`src/rtl/xgmm_sched_if.sv`:
```
// xgmm_sched_if: video/FIFO/RAM port bundle of the XGMM memory scheduler.
// slave = scheduler side, master = environment side.
interface xgmm_sched_if;
    logic        v_p_req;
    logic [11:0] v_p_addr;
    logic        v_a_req;
    logic [12:0] v_a_addr;
    logic        p_empty;
    logic        a_empty;
    logic [15:0] p_data;
    logic [15:0] a_data;
    logic [11:0] par;
    logic [12:0] aar;
    logic        p_pop;
    logic        a_pop;
    logic        pm_en;
    logic        pm_we;
    logic [11:0] pm_addr;
    logic [15:0] pm_wdata;
    logic        am_en;
    logic        am_we;
    logic [12:0] am_addr;
    logic [15:0] am_wdata;
    logic        p_starve;
    logic        a_starve;

    modport slave (
        input  v_p_req, v_p_addr, v_a_req, v_a_addr,
        input  p_empty, a_empty, p_data, a_data, par, aar,
        output p_pop, a_pop,
        output pm_en, pm_we, pm_addr, pm_wdata,
        output am_en, am_we, am_addr, am_wdata,
        output p_starve, a_starve
    );

    modport master (
        output v_p_req, v_p_addr, v_a_req, v_a_addr,
        output p_empty, a_empty, p_data, a_data, par, aar,
        input  p_pop, a_pop,
        input  pm_en, pm_we, pm_addr, pm_wdata,
        input  am_en, am_we, am_addr, am_wdata,
        input  p_starve, a_starve
    );
endinterface

```
`src/rtl/xgmm_sched.sv`:
```
// xgmm_sched: shares pattern/attribute RAM ports between video reads
// (always first, one-cycle latency) and FIFO-drained CPU writes.
module xgmm_sched_ch #(
    parameter int AW           = 12,
    parameter int STARVE_LIMIT = 64
) (
    input  logic          clk_i,
    input  logic          rst_ni,
    input  logic          vreq_i,
    input  logic [AW-1:0] vaddr_i,
    input  logic          empty_i,
    input  logic [15:0]   data_i,
    input  logic [AW-1:0] base_i,
    output logic          pop_o,
    output logic          en_o,
    output logic          we_o,
    output logic [AW-1:0] addr_o,
    output logic [15:0]   wdata_o,
    output logic          starve_o
);
    typedef enum logic {IDLE, POP} state_e;

    localparam logic [7:0]    LIM = 8'(STARVE_LIMIT);
    localparam logic [AW-1:0] ONE = AW'(1);

    state_e        state_q, state_d;
    logic [AW-1:0] off_q, off_d;
    logic [7:0]    cnt_q, cnt_d;
    logic          pop_q, en_q, we_q;
    logic [AW-1:0] addr_q;
    logic [15:0]   wdata_q;
    logic          wr, blk;

    // Write only when video is quiet and the FIFO head is fresh.
    always_comb begin
        wr      = !vreq_i && state_q == IDLE && !empty_i;
        blk     = vreq_i && state_q == IDLE && !empty_i;
        state_d = wr ? POP : IDLE;
        off_d   = off_q;
        if (state_q == IDLE && empty_i)
            off_d = '0;
        else if (wr)
            off_d = off_q + ONE;
        cnt_d = cnt_q;
        if (wr)
            cnt_d = '0;
        else if (blk && cnt_q != LIM)
            cnt_d = cnt_q + 8'd1;
    end

    // FSM, burst offset, starvation count and registered RAM port.
    always_ff @(posedge clk_i or negedge rst_ni) begin
        if (!rst_ni) begin
            state_q <= IDLE;
            off_q   <= '0;
            cnt_q   <= '0;
            pop_q   <= 1'b0;
            en_q    <= 1'b0;
            we_q    <= 1'b0;
            addr_q  <= '0;
            wdata_q <= '0;
        end else begin
            state_q <= state_d;
            off_q   <= off_d;
            cnt_q   <= cnt_d;
            pop_q   <= wr;
            en_q    <= vreq_i | wr;
            we_q    <= wr;
            if (vreq_i) begin
                addr_q <= vaddr_i;
            end else if (wr) begin
                addr_q  <= base_i + off_q;
                wdata_q <= data_i;
            end
        end
    end

    assign pop_o    = pop_q;
    assign en_o     = en_q;
    assign we_o     = we_q;
    assign addr_o   = addr_q;
    assign wdata_o  = wdata_q;
    assign starve_o = cnt_q == LIM;
endmodule

module xgmm_sched #(
    parameter int STARVE_LIMIT = 64
) (
    input  logic        clk_sys,
    input  logic        rst_n,
    xgmm_sched_if.slave bus
);
    xgmm_sched_ch #(.AW(12), .STARVE_LIMIT(STARVE_LIMIT)) u_p (
        .clk_i    (clk_sys),
        .rst_ni   (rst_n),
        .vreq_i   (bus.v_p_req),
        .vaddr_i  (bus.v_p_addr),
        .empty_i  (bus.p_empty),
        .data_i   (bus.p_data),
        .base_i   (bus.par),
        .pop_o    (bus.p_pop),
        .en_o     (bus.pm_en),
        .we_o     (bus.pm_we),
        .addr_o   (bus.pm_addr),
        .wdata_o  (bus.pm_wdata),
        .starve_o (bus.p_starve)
    );

    xgmm_sched_ch #(.AW(13), .STARVE_LIMIT(STARVE_LIMIT)) u_a (
        .clk_i    (clk_sys),
        .rst_ni   (rst_n),
        .vreq_i   (bus.v_a_req),
        .vaddr_i  (bus.v_a_addr),
        .empty_i  (bus.a_empty),
        .data_i   (bus.a_data),
        .base_i   (bus.aar),
        .pop_o    (bus.a_pop),
        .en_o     (bus.am_en),
        .we_o     (bus.am_we),
        .addr_o   (bus.am_addr),
        .wdata_o  (bus.am_wdata),
        .starve_o (bus.a_starve)
    );
endmodule

```
`src/flat_wrapper.sv`:
```
// flat-port wrapper written by rule: the top's interface ports become plain ports
module xgmm_sched_flat 
#(
    parameter int STARVE_LIMIT = 64
)
  (clk_sys, rst_n, bus_v_p_req, bus_v_p_addr, bus_v_a_req, bus_v_a_addr, bus_p_empty, bus_a_empty, bus_p_data, bus_a_data, bus_par, bus_aar, bus_p_pop, bus_a_pop, bus_pm_en, bus_pm_we, bus_pm_addr, bus_pm_wdata, bus_am_en, bus_am_we, bus_am_addr, bus_am_wdata, bus_p_starve, bus_a_starve);
  xgmm_sched_if bus_i ();
  input  logic clk_sys;
  input  logic rst_n;
  input wire logic [$bits(bus_i.v_p_req)-1:0] bus_v_p_req;
  input wire logic [$bits(bus_i.v_p_addr)-1:0] bus_v_p_addr;
  input wire logic [$bits(bus_i.v_a_req)-1:0] bus_v_a_req;
  input wire logic [$bits(bus_i.v_a_addr)-1:0] bus_v_a_addr;
  input wire logic [$bits(bus_i.p_empty)-1:0] bus_p_empty;
  input wire logic [$bits(bus_i.a_empty)-1:0] bus_a_empty;
  input wire logic [$bits(bus_i.p_data)-1:0] bus_p_data;
  input wire logic [$bits(bus_i.a_data)-1:0] bus_a_data;
  input wire logic [$bits(bus_i.par)-1:0] bus_par;
  input wire logic [$bits(bus_i.aar)-1:0] bus_aar;
  output wire logic [$bits(bus_i.p_pop)-1:0] bus_p_pop;
  output wire logic [$bits(bus_i.a_pop)-1:0] bus_a_pop;
  output wire logic [$bits(bus_i.pm_en)-1:0] bus_pm_en;
  output wire logic [$bits(bus_i.pm_we)-1:0] bus_pm_we;
  output wire logic [$bits(bus_i.pm_addr)-1:0] bus_pm_addr;
  output wire logic [$bits(bus_i.pm_wdata)-1:0] bus_pm_wdata;
  output wire logic [$bits(bus_i.am_en)-1:0] bus_am_en;
  output wire logic [$bits(bus_i.am_we)-1:0] bus_am_we;
  output wire logic [$bits(bus_i.am_addr)-1:0] bus_am_addr;
  output wire logic [$bits(bus_i.am_wdata)-1:0] bus_am_wdata;
  output wire logic [$bits(bus_i.p_starve)-1:0] bus_p_starve;
  output wire logic [$bits(bus_i.a_starve)-1:0] bus_a_starve;
  assign bus_i.v_p_req = bus_v_p_req;
  assign bus_i.v_p_addr = bus_v_p_addr;
  assign bus_i.v_a_req = bus_v_a_req;
  assign bus_i.v_a_addr = bus_v_a_addr;
  assign bus_i.p_empty = bus_p_empty;
  assign bus_i.a_empty = bus_a_empty;
  assign bus_i.p_data = bus_p_data;
  assign bus_i.a_data = bus_a_data;
  assign bus_i.par = bus_par;
  assign bus_i.aar = bus_aar;
  assign bus_p_pop = bus_i.p_pop;
  assign bus_a_pop = bus_i.a_pop;
  assign bus_pm_en = bus_i.pm_en;
  assign bus_pm_we = bus_i.pm_we;
  assign bus_pm_addr = bus_i.pm_addr;
  assign bus_pm_wdata = bus_i.pm_wdata;
  assign bus_am_en = bus_i.am_en;
  assign bus_am_we = bus_i.am_we;
  assign bus_am_addr = bus_i.am_addr;
  assign bus_am_wdata = bus_i.am_wdata;
  assign bus_p_starve = bus_i.p_starve;
  assign bus_a_starve = bus_i.a_starve;
  xgmm_sched #(.STARVE_LIMIT(STARVE_LIMIT)) u_core (.clk_sys(clk_sys), .rst_n(rst_n), .bus(bus_i));
endmodule
```
`config.mk`:
```
export PLATFORM = ihp-sg13g2
export DESIGN_NAME = xgmm_sched_flat
export DESIGN_NICKNAME = d
export VERILOG_FILES = /design/src/rtl/xgmm_sched_if.sv /design/src/rtl/xgmm_sched.sv /design/src/flat_wrapper.sv
export SDC_FILE = /design/constraint.sdc
export NUM_CORES = 1
export LEC_CHECK = 0
export BUFFER_PORTS_ARGS = -buffer_cell sg13g2_buf_1
export CELL_PAD_IN_SITES_DETAIL_PLACEMENT = 1
export CELL_PAD_IN_SITES_GLOBAL_PLACEMENT = 1
export CORE_ASPECT_RATIO = 0.7
export CORE_MARGIN = 25
export CORE_UTILIZATION = 46
export CTS_CLUSTER_DIAMETER = 40
export DETAILED_ROUTE_END_ITERATION = 10
export PLACE_DENSITY_LB_ADDON = 0.12
export SLEW_MARGIN = 20
export SYNTH_ARGS = -nofsm -noshare
export SYNTH_HDL_FRONTEND = slang
export SYNTH_SLANG_ARGS = --single-unit
```
`constraint.sdc`:
```
create_clock -name clk_sys -period 3.4 [get_ports clk_sys]
set_clock_uncertainty 0.1 [all_clocks]
set_input_delay 0.51 -clock clk_sys [delete_from_list [all_inputs] [get_ports clk_sys]]
set_output_delay 0.51 -clock clk_sys [all_outputs]
set_load 0.03 [all_outputs]
```
Yosys cells after proc, flatten, opt, wreduce, memory -nomap -nowiden
Index checks and enable logic that the tools add are counted.
{"block": "op_classes", "add_sub_neg": 6, "eq_ne": 4, "n_mux": 14, "bitwise_logic": 6, "reduce_logical": 24}
{"cell": "$mux W13", "count": 4}
{"cell": "$mux W12", "count": 4}
{"cell": "$mux W8", "count": 4}
{"cell": "$add A8 B1 Y8 const B", "count": 2}
{"cell": "$eq A8 B7 Y1 const B", "count": 2}
{"cell": "$ne A8 B7 Y1 const B", "count": 2}
{"cell": "$add A13 B1 Y13 const B", "count": 1}
{"cell": "$add A13 B13 Y13", "count": 1}
{"cell": "$add A12 B1 Y12 const B", "count": 1}
{"cell": "$add A12 B12 Y12", "count": 1}
{"cell": "$logic_and A1 B1 Y1", "count": 12}
{"cell": "$reduce_bool A2 Y1", "count": 6}
{"cell": "$logic_not A1 Y1", "count": 4}
{"cell": "$not A1 Y1", "count": 4}
{"cell": "$reduce_and A2 Y1", "count": 2}
{"cell": "$mux W1", "count": 2}
{"cell": "$or A1 B1 Y1", "count": 2}
{"block": "word_totals", "regBits": 104, "in_bits": 88, "output_inout_bits": 65, "word_cells": 68}

Depth between registers and ports, before layout
Gate-level depths: netlist of run 1.
{"block": "depth", "word_depth": 6, "ltp_mapped": 11, "depth_no_buf": 10}

Cells and area by module
From an unflattened synthesis of run 1, not the netlist that was laid out.
{"block": "hier_totals", "cells_unflattened": 595, "area_unflattened_um2": 10132.6}
{"module": "xgmm_sched_ch at u_core.u_a", "instances": 1, "cells_per_inst": 322, "area_each_um2": 5326.6}
{"module": "xgmm_sched_ch at u_core.u_p", "instances": 1, "cells_per_inst": 273, "area_each_um2": 4806.0}

Worst setup path before layout of run 1
Ideal clock, no wire load.
{"block": "synth_path", "path_kind": "input to register", "start": "input bus_par[2]", "end": "register u_core.u_p.addr_q[10] (netlist: u_core.u_p.addr_o[10])", "setup_time_ns": 0.128, "arrival_ns": 1.836, "required_ns": 3.172, "setup_slack_ns": 1.336, "cell_stages": 11, "path_buffers": 1, "cell_sequence": "buf_1 -> a21o_1 -> a221oi_1 -> o21ai_1 -> and4_1 -> a21oi_1 -> nor3_1 -> a221oi_1 -> a21oi_1 -> xnor2_1 -> o21ai_1"}
{"block": "synth_via", "elab_chain_len": 3}
{"item": "start: declaration", "line": "flat_wrapper.sv:18", "source": "input wire logic [$bits(bus_i.par)-1:0] bus_par;"}
{"item": "$add A12 B12 Y12", "line": "xgmm_sched.sv:72", "source": "addr_q <= base_i + off_q;"}
{"item": "$mux W12", "line": "xgmm_sched.sv:71", "source": "end else if (wr) begin"}
{"item": "$mux W12", "line": "xgmm_sched.sv:69", "source": "if (vreq_i) begin"}
{"item": "end signal: assignment", "line": "xgmm_sched.sv:70", "source": "addr_q <= vaddr_i;"}
{"item": "end signal: assignment", "line": "xgmm_sched.sv:72"}
{"item": "end: declaration", "line": "xgmm_sched.sv:30", "source": "logic [AW-1:0] addr_q;"}
No other way between the ends. The select of a mux whose other input is x is not followed.
A chain may end at the register's enable or synchronous reset.

Worst setup path in the final report of run 1
{"block": "layout_path", "start": "register u_core.u_p.off_q[2]", "end": "register u_core.u_p.addr_q[10] (netlist: u_core.u_p.addr_o[10])"}
{"block": "layout_via", "elab_chain_len": 3}
{"item": "start: declaration", "line": "xgmm_sched.sv:27", "source": "logic [AW-1:0] off_q, off_d;"}
{"item": "start signal: assignment", "line": "xgmm_sched.sv:55", "source": "off_q <= '0;"}
{"item": "start signal: assignment", "line": "xgmm_sched.sv:64", "source": "off_q <= off_d;"}
{"item": "$add A12 B12 Y12", "line": "xgmm_sched.sv:72"}
{"item": "$mux W12", "line": "xgmm_sched.sv:71"}
{"item": "$mux W12", "line": "xgmm_sched.sv:69"}
No other way between the ends. The select of a mux whose other input is x is not followed.

==> flow_summary.ini, run 1 <==
[outcome]
outcome = finished, violations left
violations = max-fanout violations

[cells_and_area]
seq_area_sq_mm = 0.004997
layout_common_cells = buf_1, dfrbpq_1, nand2_1
fill_cells = 1557
final_common_cell = buf_1
diodes = 0
multiInputGateArea_sq_mm = 0.004957
drive_gt1_frac = 0.02506
final_util = 0.5523
area_delta_synth_final_pct = 17.41
finalNetCount = 918

[detailed_routing]
wl_um = 25380
wl_per_cell_um = 30.29
initialDrtViolationCount = 226
vias = 5102
wl_metal3_um = 12500
drt-metal2-wl_um = 12730
detail_route.vias_per_cell = 6.088
ant_nets = 0
wl_metal4_um = 154
drc = 0
first_pass_iters = 4

[cts]
postCtsSetupBuffers = 0
clockRootBuffer = buf_8
cts_buffers = 17
ctsLongestPathBuffers = 2
cts_tree = built
clock_latency_ns = 0.30
clock_sinks = 102
cts_resized = 0
path_clk_slew_ns = 0.03
cts_hold_buffers = 0
h-tree-depth = 4

[synthesis]
seq_area_frac_synth = 0.4718
synthCells = 660
ys_ff_latch = 102
synth_area_sq_mm = 0.01059
avgSynthCellArea_sq_um = 16.05
ys_types = 33
yosys_warnings = 1
synth_fp_nets = 748

[floorplanning]
start_util = 0.4704
rows = 33
n_tap_cell = 0
io-pin-count = 153
core_area_sq_mm = 0.02251
die_height_um = 177.0
dieWidth_um = 231.4
die_area_sq_mm = 0.04094

[critical_path]
critPathLaunchType = flip-flop
path_class = reg2reg
path_max_fanout = 8
end_kind = flip-flop
crit_arrival_ns = 2.25
rr_worst_depth = 11
cp.required_ns = 3.47

[sta]
fin_crit_sh = 0.6432
hold_viol_final = 0
finalCriticalPeriod_ns = 2.187
worstMarginPinSlew_ns = 0.3688
setup_viol_count_final = 0
setup_tns_ns = 0
rsz0062_at_grt = no
max_freq_ghz = 0.4573
slew_viol_final = 0
drv_fanout = 1
slew_headroom = 0.8529

[worst_hold_path]
holdCritPathClass = reg2reg
hold_depth = 1

[place]
place.gp.congestion = 0.5618
hpwl_um = 21030
port_buffers = 152

[pwr]
max-vdd-ir-drop_v = 0.007982
power.density_mw_per_mm2 = 275.3
power.total_w = 0.003423
leakagePower_nw = 614.1

[grt]
grt_pass1_wl_um = 39300
grt_pass1_vias = 5649
grt_usage = 0.08265
antenna_found_initial = 0
grt_max_degree = 17
grt_overflow = 0

[flow_run]
drv_cap = 0
## power breakdown
part	internal (W)	switching (W)	total [W]
sequential	0.00180	0.0000714	0.00187
clock	0.000713	0.000362	0.00108
combinational	0.000180	0.000298	0.000478
## metrics by stage
stage | worst slack [ns] | instance area (sq um) | cells | hold WS, ns
floorplan | 1.336 | 10590 | 660 | 0.1819
global placement | 1.036 | 11630 | 811 | 0.2051
detailed placement | 0.8980 | 11630 | 811 | 0.2106
CTS | 1.206 | 12430 | 838 | 0.2191
global route | 0.9827 | 12430 | 838 | 0.2301
finish | 1.213 | 12430 | 838 | 0.2174
## logic make-up (layout without fill, tap and decap cells)
group / count (synthesis) / in the layout / synth area share
XOR/XNOR: 51 / 51 / 0.06990
multiplexers: 46 / 46 / 0.07881
buffers and inverters: 89 / 267 / 0.06014
AND/OR/NAND/NOR: 227 / 227 / 0.1809
flip-flops: 102 / 102 / 0.4718
AO/OA/AOI/OAI: 145 / 145 / 0.1384
## area by class of cell
class,count,area share
multi-input cells,469,0.3987
flip-flops and latches,102,0.4019
clock inverters,10,0.004378
inverters,36,0.01576
clock buffers,17,0.06027
repair buffers,204,0.1191
## layer usage
layer	share of wire	global-route usage
Metal2	0.50	0.1925
Metal3	0.49	0.1434
Metal4	0.0061	0
Metal5	0	0
## final timing paths
path / slack, ns / start / end
max reg2reg: 1.21 / u_core.u_p.off_q[2] / u_core.u_p.addr_o[10]
min: 0.22 / u_core.u_a.wdata_o[9] / u_core.u_a.wdata_o[9]
max: 1.21 / u_core.u_p.off_q[2] / u_core.u_p.addr_o[10]
min reg2reg: 0.22 / u_core.u_a.wdata_o[9] / u_core.u_a.wdata_o[9]
min in group asynchronous: 0.52 / rst_n / u_core.u_p.wdata_o[12]
max in group asynchronous: 1.86 / rst_n / u_core.u_a.addr_o[12]
## registers in the layout, indices dropped and copies added, names as in the netlist
signal	cells
u_core.u_p.en_o	1
u_core.u_a.wdata_o	16
u_core.u_p.state_q	1
u_core.u_a.en_o	1
u_core.u_a.off_q	13
u_core.u_a.addr_o	13
u_core.u_p.wdata_o	16
u_core.u_p.addr_o	12
u_core.u_a.state_q	1
u_core.u_p.cnt_q	8
u_core.u_a.cnt_q	8
u_core.u_p.off_q	12
## worst max-delay path: stages (launching register included)
cell	delay, ns
dfrbpq_1	0.21
buf_1	0.16
a21o_1	0.14
a221oi_1	0.20
o21ai_1	0.11
and4_1	0.14
a21oi_1	0.10
nor3_1	0.08
a221oi_1	0.32
a21oi_1	0.26
xnor2_1	0.15
o21ai_1	0.09
## synth_stat cells, drive strengths merged
cell    count  area share
o21ai      59       0.051
and4        1      0.0014
nor4        6      0.0062
mux2       46       0.079
or3         4      0.0050
xnor2      31       0.042
nand3b      2      0.0024
dfrbpq    102        0.47
and2        6      0.0051
nand3      28       0.024
nor2       47       0.032
xor2       20       0.027
inv        36       0.019
nor2b       8      0.0069
a22oi      17       0.017
nand4       6      0.0062
or4         2      0.0027
buf        53       0.042
or2        13       0.011
nand2      70       0.048
and3        1      0.0012
nor3       22       0.019
a21oi      43       0.037
a21o       16       0.019
a221oi     10       0.014
nand2b     11      0.0094
(Power assumes the default switching activity.)
==> run 2: changes to the inputs <==
--- a/config.mk
+++ b/config.mk
@@ -10,7 +10,7 @@
 export CELL_PAD_IN_SITES_GLOBAL_PLACEMENT = 1
 export CORE_ASPECT_RATIO = 0.7
 export CORE_MARGIN = 25
-export CORE_UTILIZATION = 46
+export CORE_UTILIZATION = 39
 export CTS_CLUSTER_DIAMETER = 40
 export DETAILED_ROUTE_END_ITERATION = 10
 export PLACE_DENSITY_LB_ADDON = 0.12
==> constraint.sdc (replaced) <==
create_clock -name clk_sys -period 2 [get_ports clk_sys]
set_clock_uncertainty 0.1 [all_clocks]
set_input_delay 0.3 -clock clk_sys [delete_from_list [all_inputs] [get_ports clk_sys]]
set_output_delay 0.3 -clock clk_sys [all_outputs]
set_load 0.03 [all_outputs]
==> flow_summary.ini, run 2 (same netlist as run 1, synthesis figures left out) <==
[sta]
worstMarginPinSlew_ns = 0.4032
drv_fanout = 1
slew_viol_final = 0
hold_viol_final = 0
rsz0062_at_grt = no
fin_crit_sh = 0.9033
slew_headroom = 0.8392
max_freq_ghz = 0.5536
setup_tns_ns = 0
setup_viol_count_final = 0
finalCriticalPeriod_ns = 1.807

[pwr]
power.density_mw_per_mm2 = 461.9
p_int_w = 0.004586
swShare = 0.2147
leakagePower_nw = 869.0
pwr-share-clk = 0.313
pwr-share-seq = 0.546
net-switching-power_w = 0.001254
comb_power_share = 0.142
max-vdd-ir-drop_v = 0.005613

[critical_path]
rr_worst_depth = 10
cp.required_ns = 2.07
startpoint = u_core.u_p.off_q[3]
r2r_start = u_core.u_p.off_q[3]
r2r_setup_slack_ns = 0.19
path_class = reg2reg
crit_end = u_core.u_p.addr_o[10]
crit_arrival_ns = 1.88
path_max_fanout = 8
end_kind = flip-flop
r2r_end = u_core.u_p.addr_o[10]
critPathLaunchType = flip-flop

[detailed_routing]
wl_um = 26090
first_pass_iters = 4
wl_per_cell_um = 30.30
drc = 0
ant_nets = 0
initialDrtViolationCount = 200
detail_route.vias_per_cell = 6.094
vias = 5247

[cts]
ctsLongestPathBuffers = 2
cts_buffers = 17
cts_tree = built
clock_latency_ns = 0.30
clockRootBuffer = buf_8
h-tree-depth = 4
clock_sinks = 102
cts_hold_buffers = 0
path_clk_slew_ns = 0.03

[cells_and_area]
area_delta_synth_final_pct = 19.39
fill_cells = 1858
final_util = 0.4733
drive_gt1_frac = 0.03368
finalNetCount = 941
final_common_cell = buf_1
layout_common_cells = buf_1, dfrbpq_1, nand2_1
diodes = 0

[grt]
grt_overflow = 0
grt_usage = 0.07444
grt_max_degree = 17
grt_pass1_vias = 5811
grt_pass1_wl_um = 40100
antenna_found_initial = 0

[floorplanning]
start_util = 0.3964
core_area_sq_mm = 0.02672
n_tap_cell = 0
die_area_sq_mm = 0.04640
die_height_um = 187.9
rows = 36
dieWidth_um = 247.0
io-pin-count = 153

[worst_hold_path]
holdCritPathClass = in2reg
hold_depth = 3

[place]
hpwl_um = 21640
place.gp.congestion = 0.5673
port_buffers = 152

[flow_run]
drv_cap = 0

[outcome]
violations = max-fanout violations
outcome = finished, violations left
==> run 2: timing repair <==
| action | CTS | global route |
|---|---|---|
| endpoints found under the setup margin | 0 | 4 |
| hold endpoints to repair | 0 | 0 |
| gates resized for setup | 0 | 3 |
| setup buffers | 0 | 1 |
==> run 2: how the worst min path moves through the flow <==
stage | slack [ns] | endpoint | startpoint
finish | 0.07 | u_core.u_p.addr_o[3] | bus_v_p_addr[3]
global route | 0.04 | u_core.u_a.addr_o[5] | bus_v_a_addr[5]
CTS | 0.04 | u_core.u_a.addr_o[5] | bus_v_a_addr[5]
detailed placement | 0.21 | u_core.u_p.wdata_o[7] | u_core.u_p.wdata_o[7]
global placement | 0.21 | u_core.u_p.wdata_o[5] | u_core.u_p.wdata_o[5]
floorplan | 0.18 | u_core.u_p.cnt_q[3] | u_core.u_p.cnt_q[3]
==> run 2: per-layer routing <==
metal / vias to the layer above / GRT usage / wire [um]
Metal5: - / 0 / 0
Metal4: 0 / 0 / 241
Metal3: 47 / 0.1318 / 12960
Metal2: 2475 / 0.1693 / 12890
Metal1: 2725 / - / -
==> run 2: per-stage QoR <==
step	instances	total power [W]	cell area [sq um]	hold slack (ns)	worst slack (ns)
after global placement	833	0.004009	11820	0.2072	0.05824
after floorplan	660	0.003716	10590	0.1819	0.1460
after global routing	861	0.006066	12640	0.04368	0.02096
final	861	0.005841	12640	0.06832	0.1935
after detailed placement	833	0.004043	11820	0.2106	0.01647
after CTS	860	0.005898	12630	0.04101	0.1393
==> run 2: power groups by stage <==
stage / Combinational (W) / Sequential, W / Clock (W)
floorplan: 0.000395 / 0.00332 / 0
global placement: 0.000813 / 0.00320 / 0
detailed placement: 0.000836 / 0.00321 / 0
CTS: 0.000840 / 0.00319 / 0.00187
global route: 0.000915 / 0.00321 / 0.00194
finish: 0.000827 / 0.00319 / 0.00183
==> run 2: layout make-up <==
| cell class | instances | area, sq um | share of cell area |
|---|---|---|---|
| Multi-Input combinational cell | 469 | 4962 | 0.3925 |
| Clock buffer | 17 | 749.3 | 0.05926 |
| Timing Repair Buffer | 227 | 1682 | 0.1330 |
| Sequential cell | 102 | 5000 | 0.3955 |
| Inverter | 36 | 196.0 | 0.01550 |
| Clock inverter | 10 | 54.43 | 0.004305 |
==> run 2: critical path, cell delays in order (launching register included) <==
cell,delay [ns]
dfrbpq_1,0.24
a21o_1,0.14
a221oi_1,0.20
o21ai_1,0.11
and4_1,0.12
a21oi_1,0.09
nor3_1,0.07
a221oi_1,0.25
a21oi_2,0.15
xnor2_1,0.13
o21ai_1,0.09
==> run 3: changes to the inputs <==
--- a/config.mk
+++ b/config.mk
@@ -10,7 +10,7 @@
 export CELL_PAD_IN_SITES_GLOBAL_PLACEMENT = 1
 export CORE_ASPECT_RATIO = 0.7
 export CORE_MARGIN = 25
-export CORE_UTILIZATION = 39
+export CORE_UTILIZATION = 43
 export CTS_CLUSTER_DIAMETER = 40
 export DETAILED_ROUTE_END_ITERATION = 10
 export PLACE_DENSITY_LB_ADDON = 0.12
==> constraint.sdc (replaced) <==
create_clock -name clk_sys -period 1.9 [get_ports clk_sys]
set_clock_uncertainty 0.1 [all_clocks]
set_input_delay 0.285 -clock clk_sys [delete_from_list [all_inputs] [get_ports clk_sys]]
set_output_delay 0.285 -clock clk_sys [all_outputs]
set_load 0.03 [all_outputs]
==> flow_summary.ini, run 3 (same netlist as run 1, synthesis figures left out) <==
[cts]
clock_sinks = 102
h-tree-depth = 4
ctsLongestPathBuffers = 2
cts_buffers = 17
clockRootBuffer = buf_8
cts_tree = built
clock_latency_ns = 0.29
path_clk_slew_ns = 0.03

[critical_path]
crit_top_cell = o21ai_1
cp.required_ns = 1.97
r2r_start = u_core.u_a.off_q[0]
startpoint = u_core.u_a.off_q[0]
critical_path.cell_chain = a22oi_1 -> o21ai_1 -> buf_2 -> a21oi_2 -> a221oi_1 -> o21ai_1 -> o21ai_1 -> a22oi_1 -> o21ai_1 -> a21o_2 -> nand3_1
crit_arrival_ns = 1.86
path_max_fanout = 7
slowest_delay_ns = 0.22
end_kind = flip-flop
crit_family = compound AO/OA/AOI/OAI gates
cp_num_buf_inv = 1
critPathLaunchType = flip-flop
crit_slowest_cell = dfrbpq_2
path_class = reg2reg

[sta]
rsz0062_at_grt = yes
hold_viol_final = 0
drv_fanout = 1
max_freq_ghz = 0.5591
worstMarginPinSlew_ns = 0.3535
slew_headroom = 0.8590
finalCriticalPeriod_ns = 1.789
hold_slack_ns = 0.05652
setup_viol_count_final = 0
fin_crit_sh = 0.9413
slew_viol_final = 0
finalWorstSetupSlack_ns = 0.1115

[pwr]
power.total_w = 0.006142
leakagePower_nw = 681.8
power.density_mw_per_mm2 = 479.8
max-vdd-ir-drop_v = 0.006296

[floorplanning]
dieWidth_um = 237.6
io-pin-count = 153
rows = 34
die_height_um = 181.3
n_tap_cell = 0
die_area_sq_mm = 0.04307
core_area_sq_mm = 0.02400
start_util = 0.4413

[outcome]
outcome = finished, violations left
violations = max-fanout violations

[detailed_routing]
ant_nets = 0
wl_um = 25900
vias = 5233
detail_route.vias_per_cell = 5.926
wl_metal4_um = 397
first_pass_iters = 4
drt-metal2-wl_um = 12910
drc = 0
wl_per_cell_um = 29.33
initialDrtViolationCount = 219
wl_metal3_um = 12580

[place]
place.gp.congestion = 0.5638
hpwl_um = 21590
port_buffers = 152
place_ws_ns = -0.1214

[cells_and_area]
diodes = 0
area_delta_synth_final_pct = 20.88
final_common_cell = buf_1
drive_gt1_frac = 0.04417
finalNetCount = 963
layout_common_cells = buf_1, dfrbpq_1, nand2_1

[grt]
antenna_found_initial = 0
grt_pass1_vias = 5745
grt_usage = 0.07926
grt_pass1_wl_um = 39410
grt_overflow = 0
grt_max_degree = 17

[worst_hold_path]
holdCritPathClass = in2reg
worstHoldStart = bus_v_a_addr[3]

[flow_run]
drv_cap = 0
[run 3: worst reg2reg max path, delay by kind of cell (launching register included)]
family | cells | stage delay (ns)
buffers and inverters | 1 | 0.12
flip-flops | 1 | 0.22
AND/OR/NAND/NOR | 1 | 0.05
AO/OA/AOI/OAI | 9 | 1.17
[run 3: metrics by stage]
stage                     std cells    util  TNS (ns)  instance area, sq um
final                           883  0.5335         0                 12800
after detailed placement        847  0.4961   -0.4674                 11900
after global routing            883  0.5335   -0.1331                 12800
after CTS                       874  0.5296         0                 12710
after global placement          847  0.4961  -0.03840                 11900
after floorplan                 660       -         0                 10590
[run 3: timing repair]
item,CTS,global route
pin swaps,1,16
endpoints found under the setup margin,3,11
gates resized for setup,1,10
hold buffers,0,0
setup buffers,0,10
[run 3: per-layer routing]
layer | GRT usage | share of wire | vias to the layer above
Metal5 | 0 | 0.00031 | -
Metal2 | 0.1817 | 0.50 | 2384
Metal3 | 0.1378 | 0.49 | 75
Metal4 | 0.001498 | 0.015 | 4
Metal1 | - | - | 2770
[run 3: final cells by class]
cell class / instances / area [sq um]
Sequential cell: 102 / 5008
Fill cell: 1670 / 11190
Timing Repair Buffer: 249 / 1823
Clock inverter: 10 / 54.43
Clock buffer: 17 / 749.3
Multi-Input combinational cell: 469 / 4971
Inverter: 36 / 196.0
[run 3: power by group]
group	switching, W	total, W	internal [W]
Combinational	0.000538	0.000877	0.000339
Sequential	0.000126	0.00335	0.00322
Clock	0.000643	0.00192	0.00128
[run 3: final timing paths]
kind / end / slack, ns / depth (start not counted)
worst min register to register: u_core.u_a.wdata_o[1] / 0.22 / 1
worst max register to register: u_core.u_a.addr_o[11] / 0.11 / 11
min in group asynchronous: u_core.u_p.cnt_q[6] / 0.24 / 1
worst min-delay path: u_core.u_a.addr_o[3] / 0.06 / 3
max in group asynchronous: u_core.u_a.addr_o[7] / 0.96 / 3
worst max-delay path: u_core.u_a.addr_o[11] / 0.11 / 11
